`src/rtl/key_lock_pkg.sv`:
```
// Shared types and defaults for the serial key-code lock interface (sender and lock side).
package key_lock_pkg;

  typedef enum logic [1:0] {IDLE, SEND, WAIT, GAP} state_t;

  localparam int unsigned DEF_CODE_LEN  = 3;
  localparam int unsigned DEF_TIMEOUT   = 4;
  localparam int unsigned DEF_MAX_RETRY = 2;
  localparam int unsigned DEF_GAP_LEN   = 2;

  localparam int unsigned CODE_W = DEF_CODE_LEN;

endpackage

```
`src/rtl/key_shift_out.sv`:
```
// Loadable MSB-first shift register feeding the serial key line, with bit counter and last-bit flag.
module key_shift_out
  import key_lock_pkg::*;
#(
  parameter int unsigned CODE_LEN = CODE_W
) (
  input  logic                clk,
  input  logic                reset,
  input  logic                load,
  input  logic                shift,
  input  logic [CODE_LEN-1:0] data,
  output logic                head,
  output logic                last_bit
);

  localparam int unsigned BIT_W = $clog2(CODE_LEN) + 1;

  logic [CODE_LEN-1:0] shreg;
  logic [BIT_W-1:0]    bit_cnt;

  // The MSB is driven onto key by the caller at load time, so only the remaining bits are kept
  always_ff @(posedge clk or negedge reset) begin
    if (!reset) begin
      shreg   <= '0;
      bit_cnt <= '0;
    end else if (load) begin
      shreg   <= data << 1;
      bit_cnt <= '0;
    end else if (shift) begin
      shreg   <= shreg << 1;
      bit_cnt <= bit_cnt + BIT_W'(1);
    end
  end

  assign head     = shreg[CODE_LEN-1];
  assign last_bit = (bit_cnt == BIT_W'(CODE_LEN - 1));

endmodule

```
`src/rtl/key_sequence_sender.sv`:
```
// Serial key-code transmitter with bounded unlock wait and retries.
// Optional abort input enabled by defining KEY_SENDER_ABORT_EN.
module key_sequence_sender
  import key_lock_pkg::*;
#(
  parameter int unsigned CODE_LEN  = CODE_W,
  parameter int unsigned TIMEOUT   = DEF_TIMEOUT,
  parameter int unsigned MAX_RETRY = DEF_MAX_RETRY,
  parameter int unsigned GAP_LEN   = DEF_GAP_LEN
) (
  input  logic                clk,
  input  logic                reset,
  input  logic                start,
  input  logic [CODE_LEN-1:0] code,
  input  logic                lock_in,
`ifdef KEY_SENDER_ABORT_EN
  input  logic                abort,
`endif
  output logic                key,
  output logic                busy,
  output logic                done,
  output logic                fail
);

  localparam int unsigned TMO_W = $clog2(TIMEOUT) + 1;
  localparam int unsigned RTY_W = $clog2(MAX_RETRY + 1) + 1;
  localparam int unsigned GAP_W = $clog2(GAP_LEN) + 1;

  state_t              state;
  logic [CODE_LEN-1:0] code_q;
  logic [TMO_W-1:0]    tmo_cnt;
  logic [RTY_W-1:0]    retry_cnt;
  logic [GAP_W-1:0]    gap_cnt;

  logic                gap_last;
  logic                load;
  logic                shift;
  logic                head;
  logic                last_bit;
  logic                abort_hit;
  logic [CODE_LEN-1:0] load_data;

`ifdef KEY_SENDER_ABORT_EN
  assign abort_hit = abort && (state != IDLE);
`else
  assign abort_hit = 1'b0;
`endif

  assign gap_last  = (gap_cnt == GAP_W'(GAP_LEN - 1));
  assign load      = ((state == IDLE) && start) || ((state == GAP) && gap_last);
  assign shift     = (state == SEND) && !last_bit;
  assign load_data = (state == IDLE) ? code : code_q;

  key_shift_out #(
    .CODE_LEN (CODE_LEN)
  ) u_shift (
    .clk      (clk),
    .reset    (reset),
    .load     (load),
    .shift    (shift),
    .data     (load_data),
    .head     (head),
    .last_bit (last_bit)
  );

  always_ff @(posedge clk or negedge reset) begin
    if (!reset) begin
      state     <= IDLE;
      code_q    <= '0;
      tmo_cnt   <= '0;
      retry_cnt <= '0;
      gap_cnt   <= '0;
      key       <= 1'b0;
      busy      <= 1'b0;
      done      <= 1'b0;
      fail      <= 1'b0;
    end else begin
      done <= 1'b0;
      fail <= 1'b0;
      if (abort_hit) begin
        state <= IDLE;
        key   <= 1'b0;
        busy  <= 1'b0;
      end else begin
        case (state)
          IDLE: begin
            if (start) begin
              code_q    <= code;
              retry_cnt <= '0;
              key       <= code[CODE_LEN-1];
              busy      <= 1'b1;
              state     <= SEND;
            end
          end
          SEND: begin
            if (last_bit) begin
              key     <= 1'b0;
              tmo_cnt <= '0;
              state   <= WAIT;
            end else begin
              key <= head;
            end
          end
          WAIT: begin
            if (lock_in) begin
              done  <= 1'b1;
              busy  <= 1'b0;
              state <= IDLE;
            end else if (tmo_cnt == TMO_W'(TIMEOUT - 1)) begin
              if (retry_cnt < RTY_W'(MAX_RETRY)) begin
                retry_cnt <= retry_cnt + RTY_W'(1);
                gap_cnt   <= '0;
                state     <= GAP;
              end else begin
                fail  <= 1'b1;
                busy  <= 1'b0;
                state <= IDLE;
              end
            end else begin
              tmo_cnt <= tmo_cnt + TMO_W'(1);
            end
          end
          GAP: begin
            // Last gap cycle restarts the burst exactly like an accepted start
            if (gap_last) begin
              key   <= code_q[CODE_LEN-1];
              state <= SEND;
            end else begin
              gap_cnt <= gap_cnt + GAP_W'(1);
            end
          end
          default: state <= IDLE;
        endcase
      end
    end
  end

endmodule

```
`config.mk`:
```
export PLATFORM = ihp-sg13g2
export DESIGN_NAME = key_sequence_sender
export DESIGN_NICKNAME = d
export VERILOG_FILES = /design/src/rtl/key_lock_pkg.sv /design/src/rtl/key_shift_out.sv /design/src/rtl/key_sequence_sender.sv
export SDC_FILE = /design/constraint.sdc
export NUM_CORES = 1
export LEC_CHECK = 0
export BUFFER_PORTS_ARGS = -buffer_cell sg13g2_buf_4
export CAP_MARGIN = 0
export CELL_PAD_IN_SITES_DETAIL_PLACEMENT = 2
export CELL_PAD_IN_SITES_GLOBAL_PLACEMENT = 2
export CORE_AREA = 20 20 105 108
export DETAILED_ROUTE_END_ITERATION = 16
export DIE_AREA = 0 0 125 128
export GPL_TIMING_DRIVEN = 0
export PLACE_DENSITY_LB_ADDON = 0.1
export SLEW_MARGIN = 40
export SYNTH_ARGS = -nofsm -noshare
export SYNTH_HDL_FRONTEND = slang
export SYNTH_SLANG_ARGS = --single-unit
```
`constraint.sdc`:
```
create_clock -name clk -period 2.14 [get_ports clk]
set_input_delay 0.107 -clock clk [delete_from_list [all_inputs] [get_ports clk]]
set_output_delay 0.107 -clock clk [all_outputs]
set_load 0.01 [all_outputs]
```
---- Yosys cells after proc, flatten, opt, wreduce, memory -nomap -nowiden ----
Index checks and enable logic that the tools add are counted.
operators by class
  add/subtract/negate cells ............... 4
  multiply operators ...................... 0
  divide/modulo/power cells ............... 0
  magnitude comparators ................... 1
  eq/ne operators ......................... 16
  shifts and indexed selects .............. 0
  multiplexer cells ....................... 41
  bitwise operators ....................... 0
  reductions and logical operators ........ 18
operators with widths
  cell                   count
  $mux W3                11
  $mux W2                11
  $ne A2 B2 Y1 const B   8
  $mux W1                13
  $pmux W3 S2            2
  $reduce_and A4 Y1      3
  $reduce_and A5 Y1      2
  $add A3 B1 Y3 const B  3
  $pmux W2 S4            1
  $reduce_bool A2 Y1     4
  $eq A3 B2 Y1 const B   2
  $ne A3 B3 Y1 const B   2
  $eq A2 B1 Y1 const B   2
  $eq A2 B2 Y1 const B   2
  $pmux W2 S2            1
  $logic_and A1 B1 Y1    3
  $lt A3 B2 Y1 const B   1
  $pmux W1 S3            1
  $reduce_and A3 Y1      1
  $reduce_bool A3 Y1     1
  $add A2 B1 Y2 const B  1
  $logic_not A2 Y1       1
  $pmux W1 S2            1
  $reduce_and A2 Y1      1
  other kinds (2)        2
storage, ports and cells
  bits in registers ....................... 23
  bits in latches ......................... 0
  memory bits (writable) .................. 0
  bits in read-only memories .............. 0
  bits of input ports ..................... 7
  output and inout port bits .............. 4
  logic and storage cells ................. 91
  memories kept ........................... 0

---- Depth between registers and ports, before layout ----
Gate-level depths: netlist (run 1).
  depth in word-level cells ............... 5
  gate-level depth with buffers ........... 5
  gate-level depth less buffers ........... 4

---- Modules after synthesis ----
A second synthesis (run 1) with hierarchy kept.
unflattened totals
  cell total of the unflattened synthesis .. 115
  area total of the unflattened synthesis .. 1992.1 um^2
by module, submodules not included
  module               instances  cells an instance  area each (um^2)
  key_sequence_sender  1          93                 1593.0
  key_shift_out        1          22                 399.1

---- Worst setup path after synthesis (run 1) ----
OpenSTA, ideal clock, no wires.
  kind .................................... register to register
  start ................................... reg tmo_cnt[0]
  end ..................................... reg retry_cnt[0]
  setup time .............................. 0.127 ns
  arrival time ............................ 0.772 ns
  setup slack ............................. 1.241 ns
  stages on the path, launching flop included .. 5
  path buffers ............................ 0
  cells stage by stage .................... dfrbpq_1 nand3b_1 nor4_2 mux2_1 o21ai_1
on the way
  longest elaborated chain between the ends .. 3
RTL lines
  what                         line                        source
  from (decl)                  key_sequence_sender.sv:31   logic [TMO_W-1:0] tmo_cnt;
  from (signal assigned)       key_sequence_sender.sv:120  tmo_cnt <= tmo_cnt + TMO_W'(1);
  $eq A3 B2 Y1                 key_sequence_sender.sv:109  end else if (tmo_cnt == TMO_W'(TIMEOUT - 1)) begin
  $ne A2 B2 Y1 (no line)       n/a
  $reduce_and A5 Y1 (no line)  n/a
  to (signal assigned)         key_sequence_sender.sv:111  retry_cnt <= retry_cnt + RTY_W'(1);
  to (decl)                    key_sequence_sender.sv:32   logic [RTY_W-1:0] retry_cnt;
No other way between the ends.
A chain may end at the register's enable or synchronous reset.

---- Worst setup path after layout (run 1) ----
  start ................................... reg state[0]
  end ..................................... reg tmo_cnt[2]
on the way
  longest elaborated chain between the ends .. 3
  elaborated cells on any way between the ends .. 8
  classes of those cells .................. eq/ne: 5; mux: 1; reduce/logical: 2
RTL lines
  what                                                          line                       source
  from (decl)                                                   key_sequence_sender.sv:29  state_t state;
  from (signal assigned)                                        key_sequence_sender.sv:68  state <= IDLE;
  from (signal assigned)                                        key_sequence_sender.sv:81  state <= IDLE;
  from (signal assigned)                                        key_sequence_sender.sv:92  state <= SEND;
  $eq A2 B2 Y1 or $eq A2 B1 Y1 (tied branches)                  key_sequence_sender.sv:85  case (state)
  $ne A2 B2 Y1 (no line) or $reduce_bool A2 Y1 (tied branches)  n/a
  $reduce_and A4 Y1 (no line)                                   n/a
Several ways; a longest one is shown, not always the timed one.

==> results of run 1 <==
flip-flops by register name (all words and copies together) (netlist names):
signal           count
tmo_cnt              3
done                 1
retry_cnt            3
u_shift.shreg        2
busy                 1
u_shift.bit_cnt      3
gap_cnt              2
state                2
key                  1
fail                 1
code_q               3
worst max-delay path, cell delays in order (launching register included):
cell and delay (ns):
dfrbpq_1 0.23, buf_8 0.10, buf_1 0.15, nor2b_1 0.19
nand3_1 0.26, a22oi_1 0.13, nor2b_1 0.05
placed cells by master, fill, tap and decap left out, types with 2 or more instances in the layout:
cell type  instances
a22oi_1            2
nor2b_1            7
a21oi_1            2
or2_1              2
nand3b_1           3
a221oi_1           3
buf_4             15
buf_2              2
and2_1             5
nand2_1            7
o21ai_1           10
a21o_1             3
nand2b_1           3
xnor2_1            3
buf_1              7
nor2_1            10
mux2_1             6
inv_1              9
nand3_1           10
dfrbpq_1          22
synth_stat cells:
master | n | share of area [%]
dfrbpq_1 | 22 | 53
nand3_1 | 10 | 4.5
nor2_1 | 10 | 3.6
o21ai_1 | 10 | 4.5
inv_1 | 7 | 1.9
nand2_1 | 7 | 2.5
nor2b_1 | 7 | 3.1
mux2_1 | 6 | 5.4
and2_1 | 5 | 2.2
a21o_1 | 3 | 1.9
a221oi_1 | 3 | 2.2
nand2b_1 | 3 | 1.3
nand3b_1 | 3 | 1.9
xnor2_1 | 3 | 2.2
a21oi_1 | 2 | 0.90
a22oi_1 | 2 | 1.1
buf_2 | 2 | 0.90
or2_1 | 2 | 0.90
and3_1 | 1 | 0.63
buf_8 | 1 | 1.2
nand2_2 | 1 | 0.54
nand4_1 | 1 | 0.54
nor2b_2 | 1 | 0.63
nor3_1 | 1 | 0.45
nor4_2 | 1 | 1.1
or4_1 | 1 | 0.72
logic make-up after synthesis:
family                    Yosys count  synth area share (%)
and+or+nand+nor                    54                  24.7
DFF                                22                  53.3
AOI/OAI and AO/OA                  20                  10.5
buffers and inverters              10                  3.95
muxes                               6                  5.39
xor gates and xnor gates            3                  2.15
final cells by class:
| class | instances | area [um2] | share of cell area [%] |
|---|---|---|---|
| multi-input cells | 83 | 864 | 37.5 |
| inverters | 7 | 38.1 | 1.66 |
| plain buffers | 3 | 41.7 | 1.81 |
| repair buffers | 17 | 196 | 8.52 |
| clock buffers | 5 | 72.6 | 3.15 |
| clock inverters | 2 | 10.9 | 0.473 |
| flip-flops and latches | 22 | 1080 | 46.8 |
per-layer routing:
metal / vias up / part of all wire [%] / global-route usage, %
Metal1: 463 / - / -
Metal2: 416 / 52 / 9.13
Metal3: 13 / 45 / 5.84
Metal4: 0 / 2.6 / 0.121
Metal5: - / 0 / 0
power by group through the flow:
stage          Clock, uW  Sequential [uW]  Combinational (uW)
2_1_floorplan          0              794                 270
3_3_place_gp           0              805                 360
3_5_place_dp           0              809                 382
4_1_cts              195              802                 383
5_1_grt              209              813                 424
6_report             186              801                 375
worst max-delay path by stage:
stage	start	endpoint	slack, ns	cells after the start
2_1_floorplan	tmo_cnt[0]	retry_cnt[0]	1.24	4
3_3_place_gp	state[1]	gap_cnt[0]	1.08	4
3_5_place_dp	state[0]	tmo_cnt[2]	0.91	6
4_1_cts	state[0]	state[0]	0.90	6
5_1_grt	state[0]	tmo_cnt[0]	0.79	6
6_report	state[0]	tmo_cnt[2]	0.92	6
metrics by stage:
stage	cells	setup WS, ns	util, %	instance area [um2]	hold slack [ns]
floorplan	115	1.24	-	2020	0.194
global placement	125	1.08	30.8	2170	0.283
detailed placement	132	0.910	31.6	2220	0.287
CTS	139	0.901	32.7	2300	0.0797
global route	139	0.787	32.7	2300	0.0706
finish	139	0.923	32.7	2300	0.0854
==> flow_metrics.py, run 1 <==
metrics = {
    "status": {
        "status": "completed",
    },
    "job": {
        "drv_cap": 0,
    },
    "clocking": {
        "cts_made_buffers": 5,
        "clock_latency_ns": 0.19,
        "cts_tree": "done",
        "cts_max_level": 2,
        "cts_hold_buffers": 0,
        "cts_root_buf": "buf_4",
        "postCtsSetupRepairBufs": 0,
        "clock_path_buffers": 2,
        "clkSinkCount": 22,
        "clkTransAtPathRegs_ns": 0.05,
        "post_cts_resized": 0,
    },
    "sta": {
        "fin_crit_sh_pct": 56.9,
        "final.setup_skew_ns": 0.00401,
        "fin_crit_ns": 1.22,
        "worstMarginPinSlew_ns": 0.269,
        "maxSlewViolCount": 0,
        "fmax_mhz": 822,
        "slew_headroom_pct": 89.3,
        "hold_viol_final": 0,
        "finalSetupTns_ns": 0,
        "rsz0062_at_grt": "false",
        "report.final.setup_viol": 0,
        "drv_fanout": 0,
    },
    "grt": {
        "grt_start_max_net_pins": 9,
        "track_usage_pct": 3.66,
        "overflow": 0,
        "grt_pass1_wl_mm": 6.34,
        "first_global_vias": 997,
        "antenna_found_initial": 0,
    },
    "finish": {
        "final_nets": 146,
        "syn_to_final_growth_pct": 13.8,
        "diodes": 0,
        "n_fill_cell": 493,
        "drive_gt1_share_pct": 15.1,
    },
    "die": {
        "initial_utilization_pct": 28.8,
        "coreArea_um2": 7030,
        "die_h_um": 128,
        "fp.dieW_um": 125,
        "boundaryPins": 11,
        "num_rows": 22,
        "tap_cells": 0,
        "die-area_um2": 16000,
    },
    "synth": {
        "synth_warnings": 1,
        "synth-seq-area-share_pct": 53.3,
        "synth_nets": 122,
        "avgSynthCellArea_um2": 17.6,
        "syn_inst": 115,
        "syn_area_um2": 2020,
        "synth-seq-cells": 22,
        "ys_types": 26,
    },
    "worst_hold_path": {
        "hp-class": "primary input to flop",
        "hold_depth": 2,
        "hp-start": "lock_in",
        "min_to": "done",
    },
    "detailed_routing": {
        "metal2_length_mm": 2.02,
        "dr_wl_metal3_mm": 1.73,
        "routed_wirelength_mm": 3.85,
        "drt-initial-drc-count": 24,
        "drc": 0,
        "via_count": 892,
        "via_per_inst": 6.42,
        "wl_per_cell_um": 27.7,
        "dr.pass1.iters": 4,
        "antenna_left": 0,
        "wl_metal4_um": 102,
    },
    "power": {
        "pwr-share-comb_pct": 27.6,
        "p_seq_share_pct": 58.8,
        "powerDensity_nw_per_um2": 592,
        "p_int_uw": 1010,
        "irDropWorstVdd_mv": 4.92,
        "switching_share_pct": 25.5,
        "switching_power_uw": 347,
        "p_leak_uw": 0.299,
        "power.total_uw": 1360,
        "p_clk_share_pct": 13.6,
    },
    "worst_setup_path": {
        "r2r_slack_ns": 0.92,
        "required_ns": 2.22,
        "arrival_ns": 1.30,
        "r2r_cells": 6,
        "startpoint_type": "flop",
        "rr_endpoint": "tmo_cnt[2]",
        "r2r-start": "state[0]",
        "worstPathMaxFanout": 8,
        "end_kind": "flop",
        "crit_type": "flop to flop",
    },
    "placed_design": {
        "dp_hpwl_mm": 3.12,
        "port_buffers": 10,
        "gp_congestion": 0.473,
    },
}
Note: power is estimated with default switching activity, not from simulation.
==> run 2, diff against run 1 <==
--- a/config.mk
+++ b/config.mk
@@ -5,6 +5,7 @@
 export SDC_FILE = /design/constraint.sdc
 export NUM_CORES = 1
 export LEC_CHECK = 0
+export ABC_AREA = 1
 export BUFFER_PORTS_ARGS = -buffer_cell sg13g2_buf_4
 export CAP_MARGIN = 0
 export CELL_PAD_IN_SITES_DETAIL_PLACEMENT = 2
==> constraint.sdc (replaced) <==
create_clock -name clk -period 1.15 [get_ports clk]
set_input_delay 0.0575 -clock clk [delete_from_list [all_inputs] [get_ports clk]]
set_output_delay 0.0575 -clock clk [all_outputs]
set_load 0.01 [all_outputs]
==> run 2 against run 1 <==
Net effect:
- sequential cell count unchanged
- core utilization rose by 1.2 points
- setup slack worse by 0.80 ns
- maximum frequency up 18%
- critical endpoint is now tmo_cnt[0]
- cell count is 23% higher
- cell area rose by 3.5%
- combinational power is 140% higher
- clock skew about the same
- power is 110% higher
- sequential share of layout area decreased by 1.5 points
- routed wire length up 3.3%
- via count rose by 7.7%
==> flow_metrics.py, run 2 <==
metrics = {
    "status": {
        "status": "completed",
    },
    "synth": {
        "ys_types": 16,
        "synth-seq-cells": 22,
        "syn_inst": 141,
        "synth_top_cells_by_count": "nand2_1 (38), dfrbpq_1 (22), inv_1 (16)",
        "synth_top_area_share_pct": 53.4,
        "yosysMostFrequentCell": "nand2_1",
        "synth-seq-area-share_pct": 53.4,
        "avgSynthCellArea_um2": 14.3,
        "synthFlopType": "dfrbpq_1",
        "synth_warnings": 1,
        "synth_nets": 148,
        "synthTopCellsByArea": "dfrbpq_1 (53%), nand2_1 (14%), nor2_1 (4.7%), inv_1 (4.3%), a21oi_1 (4.0%)",
        "syn_area_um2": 2020,
        "synth_area_leader_cell": "dfrbpq_1",
    },
    "power": {
        "irDropWorstVdd_mv": 5.71,
        "p_seq_share_pct": 55.2,
        "switching_share_pct": 29.9,
        "power.total_uw": 2810,
        "p_leak_uw": 0.295,
        "pwr-share-comb_pct": 32.4,
        "switching_power_uw": 841,
        "p_clk_share_pct": 12.4,
        "p_int_uw": 1970,
        "powerDensity_nw_per_um2": 1180,
    },
    "worst_hold_path": {
        "min_to": "code_q[2]",
        "hold_depth": 3,
        "hp-class": "primary input to flop",
        "hp-start": "code[2]",
    },
    "sta": {
        "final.setup_skew_ns": 0.00428,
        "drv_fanout": 0,
        "worstMarginPinSlew_ns": 0.242,
        "fin_crit_sh_pct": 89.5,
        "rsz0062_at_grt": "false",
        "finalSetupTns_ns": 0,
        "fin_crit_ns": 1.03,
        "slew_headroom_pct": 90.4,
        "hold_viol_final": 0,
        "fmax_mhz": 972,
        "report.final.setup_viol": 0,
        "maxSlewViolCount": 0,
    },
    "detailed_routing": {
        "wl_metal4_um": 6,
        "antenna_left": 0,
        "metal2_length_mm": 2.12,
        "dr.pass1.iters": 4,
        "dr_wl_metal3_mm": 1.85,
        "drc": 0,
        "drt-initial-drc-count": 32,
        "routed_wirelength_mm": 3.98,
        "via_per_inst": 5.62,
        "wl_per_cell_um": 23.3,
        "via_count": 961,
    },
    "worst_setup_path": {
        "path_cells": "inv_2 > nor2_2 > inv_2 > buf_4 > o21ai_1 > nand2_2 > nor2b_1 > nor2_1",
        "rr_endpoint": "tmo_cnt[0]",
        "r2r-start": "state[1]",
        "crit_path_max_incr_delay_ns": 0.22,
        "worstPathMaxFanout": 8,
        "r2r_cells": 8,
        "cp.buffers_inverters": 3,
        "crit_slowest_cell": "dfrbpq_2",
        "critPathTopFamily": "simple AND/OR/NAND/NOR gates",
        "r2r_slack_ns": 0.12,
        "arrival_ns": 1.11,
        "end_kind": "flop",
        "cp-startpoint": "state[1]",
        "crit_type": "flop to flop",
        "required_ns": 1.23,
        "crit_top_cell": "inv_2",
        "startpoint_type": "flop",
    },
    "placed_design": {
        "place_area_um2": 2210,
        "port_buffers": 10,
        "gp_congestion": 0.474,
        "dp_hpwl_mm": 3.05,
        "dp.cells": 157,
    },
    "finish": {
        "final_common_cell": "nand2_1",
        "fin_area_um2": 2380,
        "final_cells": 171,
        "n_fill_cell": 505,
        "drive_gt1_share_pct": 18.1,
        "final_cell_mix": "nand2_1 (37), dfrbpq_1 (20), inv_1 (18), buf_4 (16), nor2_1 (13)",
        "final_nets": 178,
        "final_util_pct": 33.9,
        "syn_to_final_growth_pct": 18.0,
        "diodes": 0,
    },
    "grt": {
        "grt_start_max_net_pins": 9,
        "antenna_found_initial": 0,
        "overflow": 0,
        "gr-usage-metal4_pct": 0,
        "grt_pass1_wl_mm": 6.67,
        "busiest_layer": "Metal2",
        "gr-usage-metal2_pct": 9.43,
        "gr-usage-metal3_pct": 6.20,
        "first_global_vias": 1072,
        "track_usage_pct": 3.80,
    },
    "die": {
        "boundaryPins": 11,
        "initial_utilization_pct": 28.7,
        "tap_cells": 0,
        "coreArea_um2": 7030,
        "die_h_um": 128,
        "die-area_um2": 16000,
        "fp.dieW_um": 125,
        "num_rows": 22,
    },
    "clocking": {
        "cts_hold_buffers": 0,
        "cts_max_level": 2,
        "clkTransAtPathRegs_ns": 0.05,
        "clock_latency_ns": 0.19,
        "clkSinkCount": 22,
        "cts_made_buffers": 5,
        "cts_tree": "done",
        "clock_path_buffers": 2,
        "cts_root_buf": "buf_4",
    },
    "job": {
        "drv_cap": 0,
    },
}
## run 2: worst max path at each step
stage                  endpoint  slack (ns)  cells after the start
6_report             tmo_cnt[0]        0.12                      8
3_3_place_gp               busy        0.04                      8
5_1_grt            retry_cnt[0]        0.01                      8
2_1_floorplan  u_shift.shreg[2]        0.29                      6
4_1_cts              tmo_cnt[0]        0.03                      8
3_5_place_dp   u_shift.shreg[2]       -0.08                      7
## run 2: routing by layer
metal	up-vias	share of wire, %
Metal4	0	0.15
Metal1	523	-
Metal3	2	46
Metal2	436	53
Metal5	-	0
## run 2: worst min-delay path, stage by stage
cell and delay [ns]:
buf_4 0.06, nor2_1 0.06, a21oi_1 0.03
## run 2: power by group through the flow
stage	logic [uW]	clock network [uW]	registers, uW
6_report	910	348	1550
2_1_floorplan	590	0	1520
4_1_cts	905	369	1550
3_5_place_dp	851	0	1560
3_3_place_gp	810	0	1550
5_1_grt	1040	401	1580
## run 2: cell type report
cell class                 instances  area, um2  area share, %
multi-input combinational        101        851           35.7
inverter                          18        102           4.27
clock inverter                     2       10.9          0.457
timing repair buffer              23        265           11.1
clock buffer                       5       72.6           3.05
sequential                        22       1080           45.4
## run 2: through the flow
step           setup WS (ns)  hold slack, ns
3_3_place_gp          0.0388           0.243
2_1_floorplan          0.291           0.155
3_5_place_dp         -0.0754           0.250
4_1_cts               0.0340          0.0371
5_1_grt               0.0135          0.0345
6_report               0.121          0.0430
## run 2: what timing repair did
action                                  CTS  global route
endpoints found under the setup margin   13             9
pin swaps                                 1             3
setup buffers                             2             5
resized for setup                         3             4
## run 2: kinds of logic after synthesis
logic type	after synthesis	share of synthesized area [%]
DFF	22	53.4
buffers and inverters	18	5.03
and+or+nand+nor	82	33.0
AOI/OAI and AO/OA	19	8.62
==> run 3, diff against run 2 <==
--- a/config.mk
+++ b/config.mk
@@ -14,7 +14,7 @@
 export DETAILED_ROUTE_END_ITERATION = 16
 export DIE_AREA = 0 0 125 128
 export GPL_TIMING_DRIVEN = 0
-export PLACE_DENSITY_LB_ADDON = 0.1
+export PLACE_DENSITY = 0.61
 export SLEW_MARGIN = 40
 export SYNTH_ARGS = -nofsm -noshare
 export SYNTH_HDL_FRONTEND = slang
==> constraint.sdc (replaced) <==
create_clock -name clk -period 1.1 [get_ports clk]
set_input_delay 0.055 -clock clk [delete_from_list [all_inputs] [get_ports clk]]
set_output_delay 0.055 -clock clk [all_outputs]
set_load 0.01 [all_outputs]
==> run 3 against run 2 <==
Net effect:
- combinational power increased by 7.4%
- global-route usage decreased by 0.083 points
- core utilization decreased by 0.077 points
- power increased by 5.3%
- cell count decreased by 1.2%
- critical path depth unchanged
- maximum frequency decreased by 1.6%
- sequential power increased by 5%
- largest cell class unchanged
==> flow_metrics.py, run 3 (synthesis gave the netlist of run 2 again) <==
metrics = {
    "finish": {
        "final_common_cell": "nand2_1",
        "drive_gt1_share_pct": 20.1,
        "final_util_pct": 33.8,
        "final_nets": 176,
        "final_cells": 169,
        "n_fill_cell": 516,
        "syn_to_final_growth_pct": 17.7,
        "diodes": 0,
        "multi_input_area_um2": 858,
        "seq_area_um2": 1080,
        "final_cell_mix": "nand2_1 (37), dfrbpq_1 (20), inv_1 (18), buf_4 (16), nor2_1 (12)",
    },
    "worst_setup_path": {
        "worstPathMaxFanout": 8,
        "startpoint_type": "flop",
        "r2r_slack_ns": 0.05,
        "end_kind": "flop",
        "arrival_ns": 1.13,
        "required_ns": 1.18,
        "crit_type": "flop to flop",
    },
    "sta": {
        "worst_hold_slack_ns": 0.0403,
        "fin_crit_ns": 1.05,
        "rsz0062_at_grt": "true",
        "drv_fanout": 0,
        "worstMarginPinSlew_ns": 0.253,
        "final.setup_skew_ns": 0.00140,
        "hold_viol_final": 0,
        "fmax_mhz": 957,
        "fin_ws_ns": 0.0549,
        "report.final.setup_viol": 0,
        "slew_headroom_pct": 89.9,
        "maxSlewViolCount": 0,
        "fin_crit_sh_pct": 95.0,
    },
    "status": {
        "status": "completed",
    },
    "power": {
        "p_leak_uw": 0.291,
        "irDropWorstVdd_mv": 8.69,
        "powerDensity_nw_per_um2": 1250,
        "power.total_uw": 2960,
    },
    "grt": {
        "antenna_found_initial": 0,
        "first_global_vias": 1061,
        "grt_pass1_wl_mm": 6.56,
        "grt_start_max_net_pins": 9,
        "track_usage_pct": 3.71,
        "overflow": 0,
    },
    "die": {
        "die_h_um": 128,
        "fp.dieW_um": 125,
        "coreArea_um2": 7030,
        "boundaryPins": 11,
        "tap_cells": 0,
        "num_rows": 22,
        "die-area_um2": 16000,
        "initial_utilization_pct": 28.7,
    },
    "clocking": {
        "clkSinkCount": 22,
        "clock_latency_ns": 0.19,
        "cts_tree": "done",
        "clock_path_buffers": 2,
        "cts_root_buf": "buf_4",
        "cts_hold_buffers": 0,
        "cts_made_buffers": 5,
        "clkTransAtPathRegs_ns": 0.05,
        "cts_max_level": 2,
    },
    "placed_design": {
        "dp.cells": 156,
        "dp_slack_ns": -0.0886,
        "gp_congestion": 0.478,
        "port_buffers": 10,
        "dp_hpwl_mm": 3.04,
    },
    "detailed_routing": {
        "drt-initial-drc-count": 39,
        "drc": 0,
        "routed_wirelength_mm": 4.07,
        "via_per_inst": 5.60,
        "antenna_left": 0,
        "via_count": 947,
        "dr.pass1.iters": 4,
        "wl_per_cell_um": 24.1,
    },
    "job": {
        "drv_cap": 0,
    },
    "worst_hold_path": {
        "hp-class": "primary input to flop",
    },
}
[run 3: layout make-up]
class	count	area share (%)
Sequential cell	22	45.5
Clock buffer	5	3.05
Clock inverter	2	0.458
Inverter	18	4.27
Multi-Input combinational cell	101	36.1
Timing Repair Buffer	21	10.6
[run 3: final timing paths]
kind	start	end	cells after the start
hold reg to reg	retry_cnt[2]	retry_cnt[2]	1
min in group asynchronous	reset	u_shift.shreg[1]	2
max in group asynchronous	reset	code_q[1]	3
hold / removal	code[2]	code_q[2]	3
setup / recovery	state[1]	tmo_cnt[2]	8
setup reg to reg	state[1]	tmo_cnt[2]	8
[run 3: layer usage]
layer / global-route usage [%] / vias up / wire length [um]
Metal4: 0 / 0 / 2
Metal1: - / 523 / -
Metal3: 6.11 / 2 / 1830
Metal2: 9.16 / 422 / 2240
Metal5: 0 / - / 0
[run 3: timing repair]
action,4_1_cts,5_1_grt
cloned,0,0
resized for setup,3,6
setup buffers,0,6
pin swaps,1,4
setup endpoints to repair,9,9
[run 3: where the power goes]
part,internal (uW),switching [uW],total (uW)
Combinational,420,557,977
Clock,173,195,369
Sequential,1480,132,1620
Total,2080,885,2960
[run 3: critical path, stage by stage, from the launching register on]
cell and delay (ns):
dfrbpq_2 0.22, inv_2 0.05, nor2_2 0.11, inv_2 0.05, buf_4 0.10, o21ai_1 0.15, buf_1 0.12, nand3_1 0.08
nand2_1 0.05
[run 3: through the flow]
step                area (um2)  TNS (ns)
global placement          2160   -0.0641
finish                    2380         0
floorplan                 2020         0
global route              2380   -0.0616
detailed placement        2200    -0.461
CTS                       2300         0
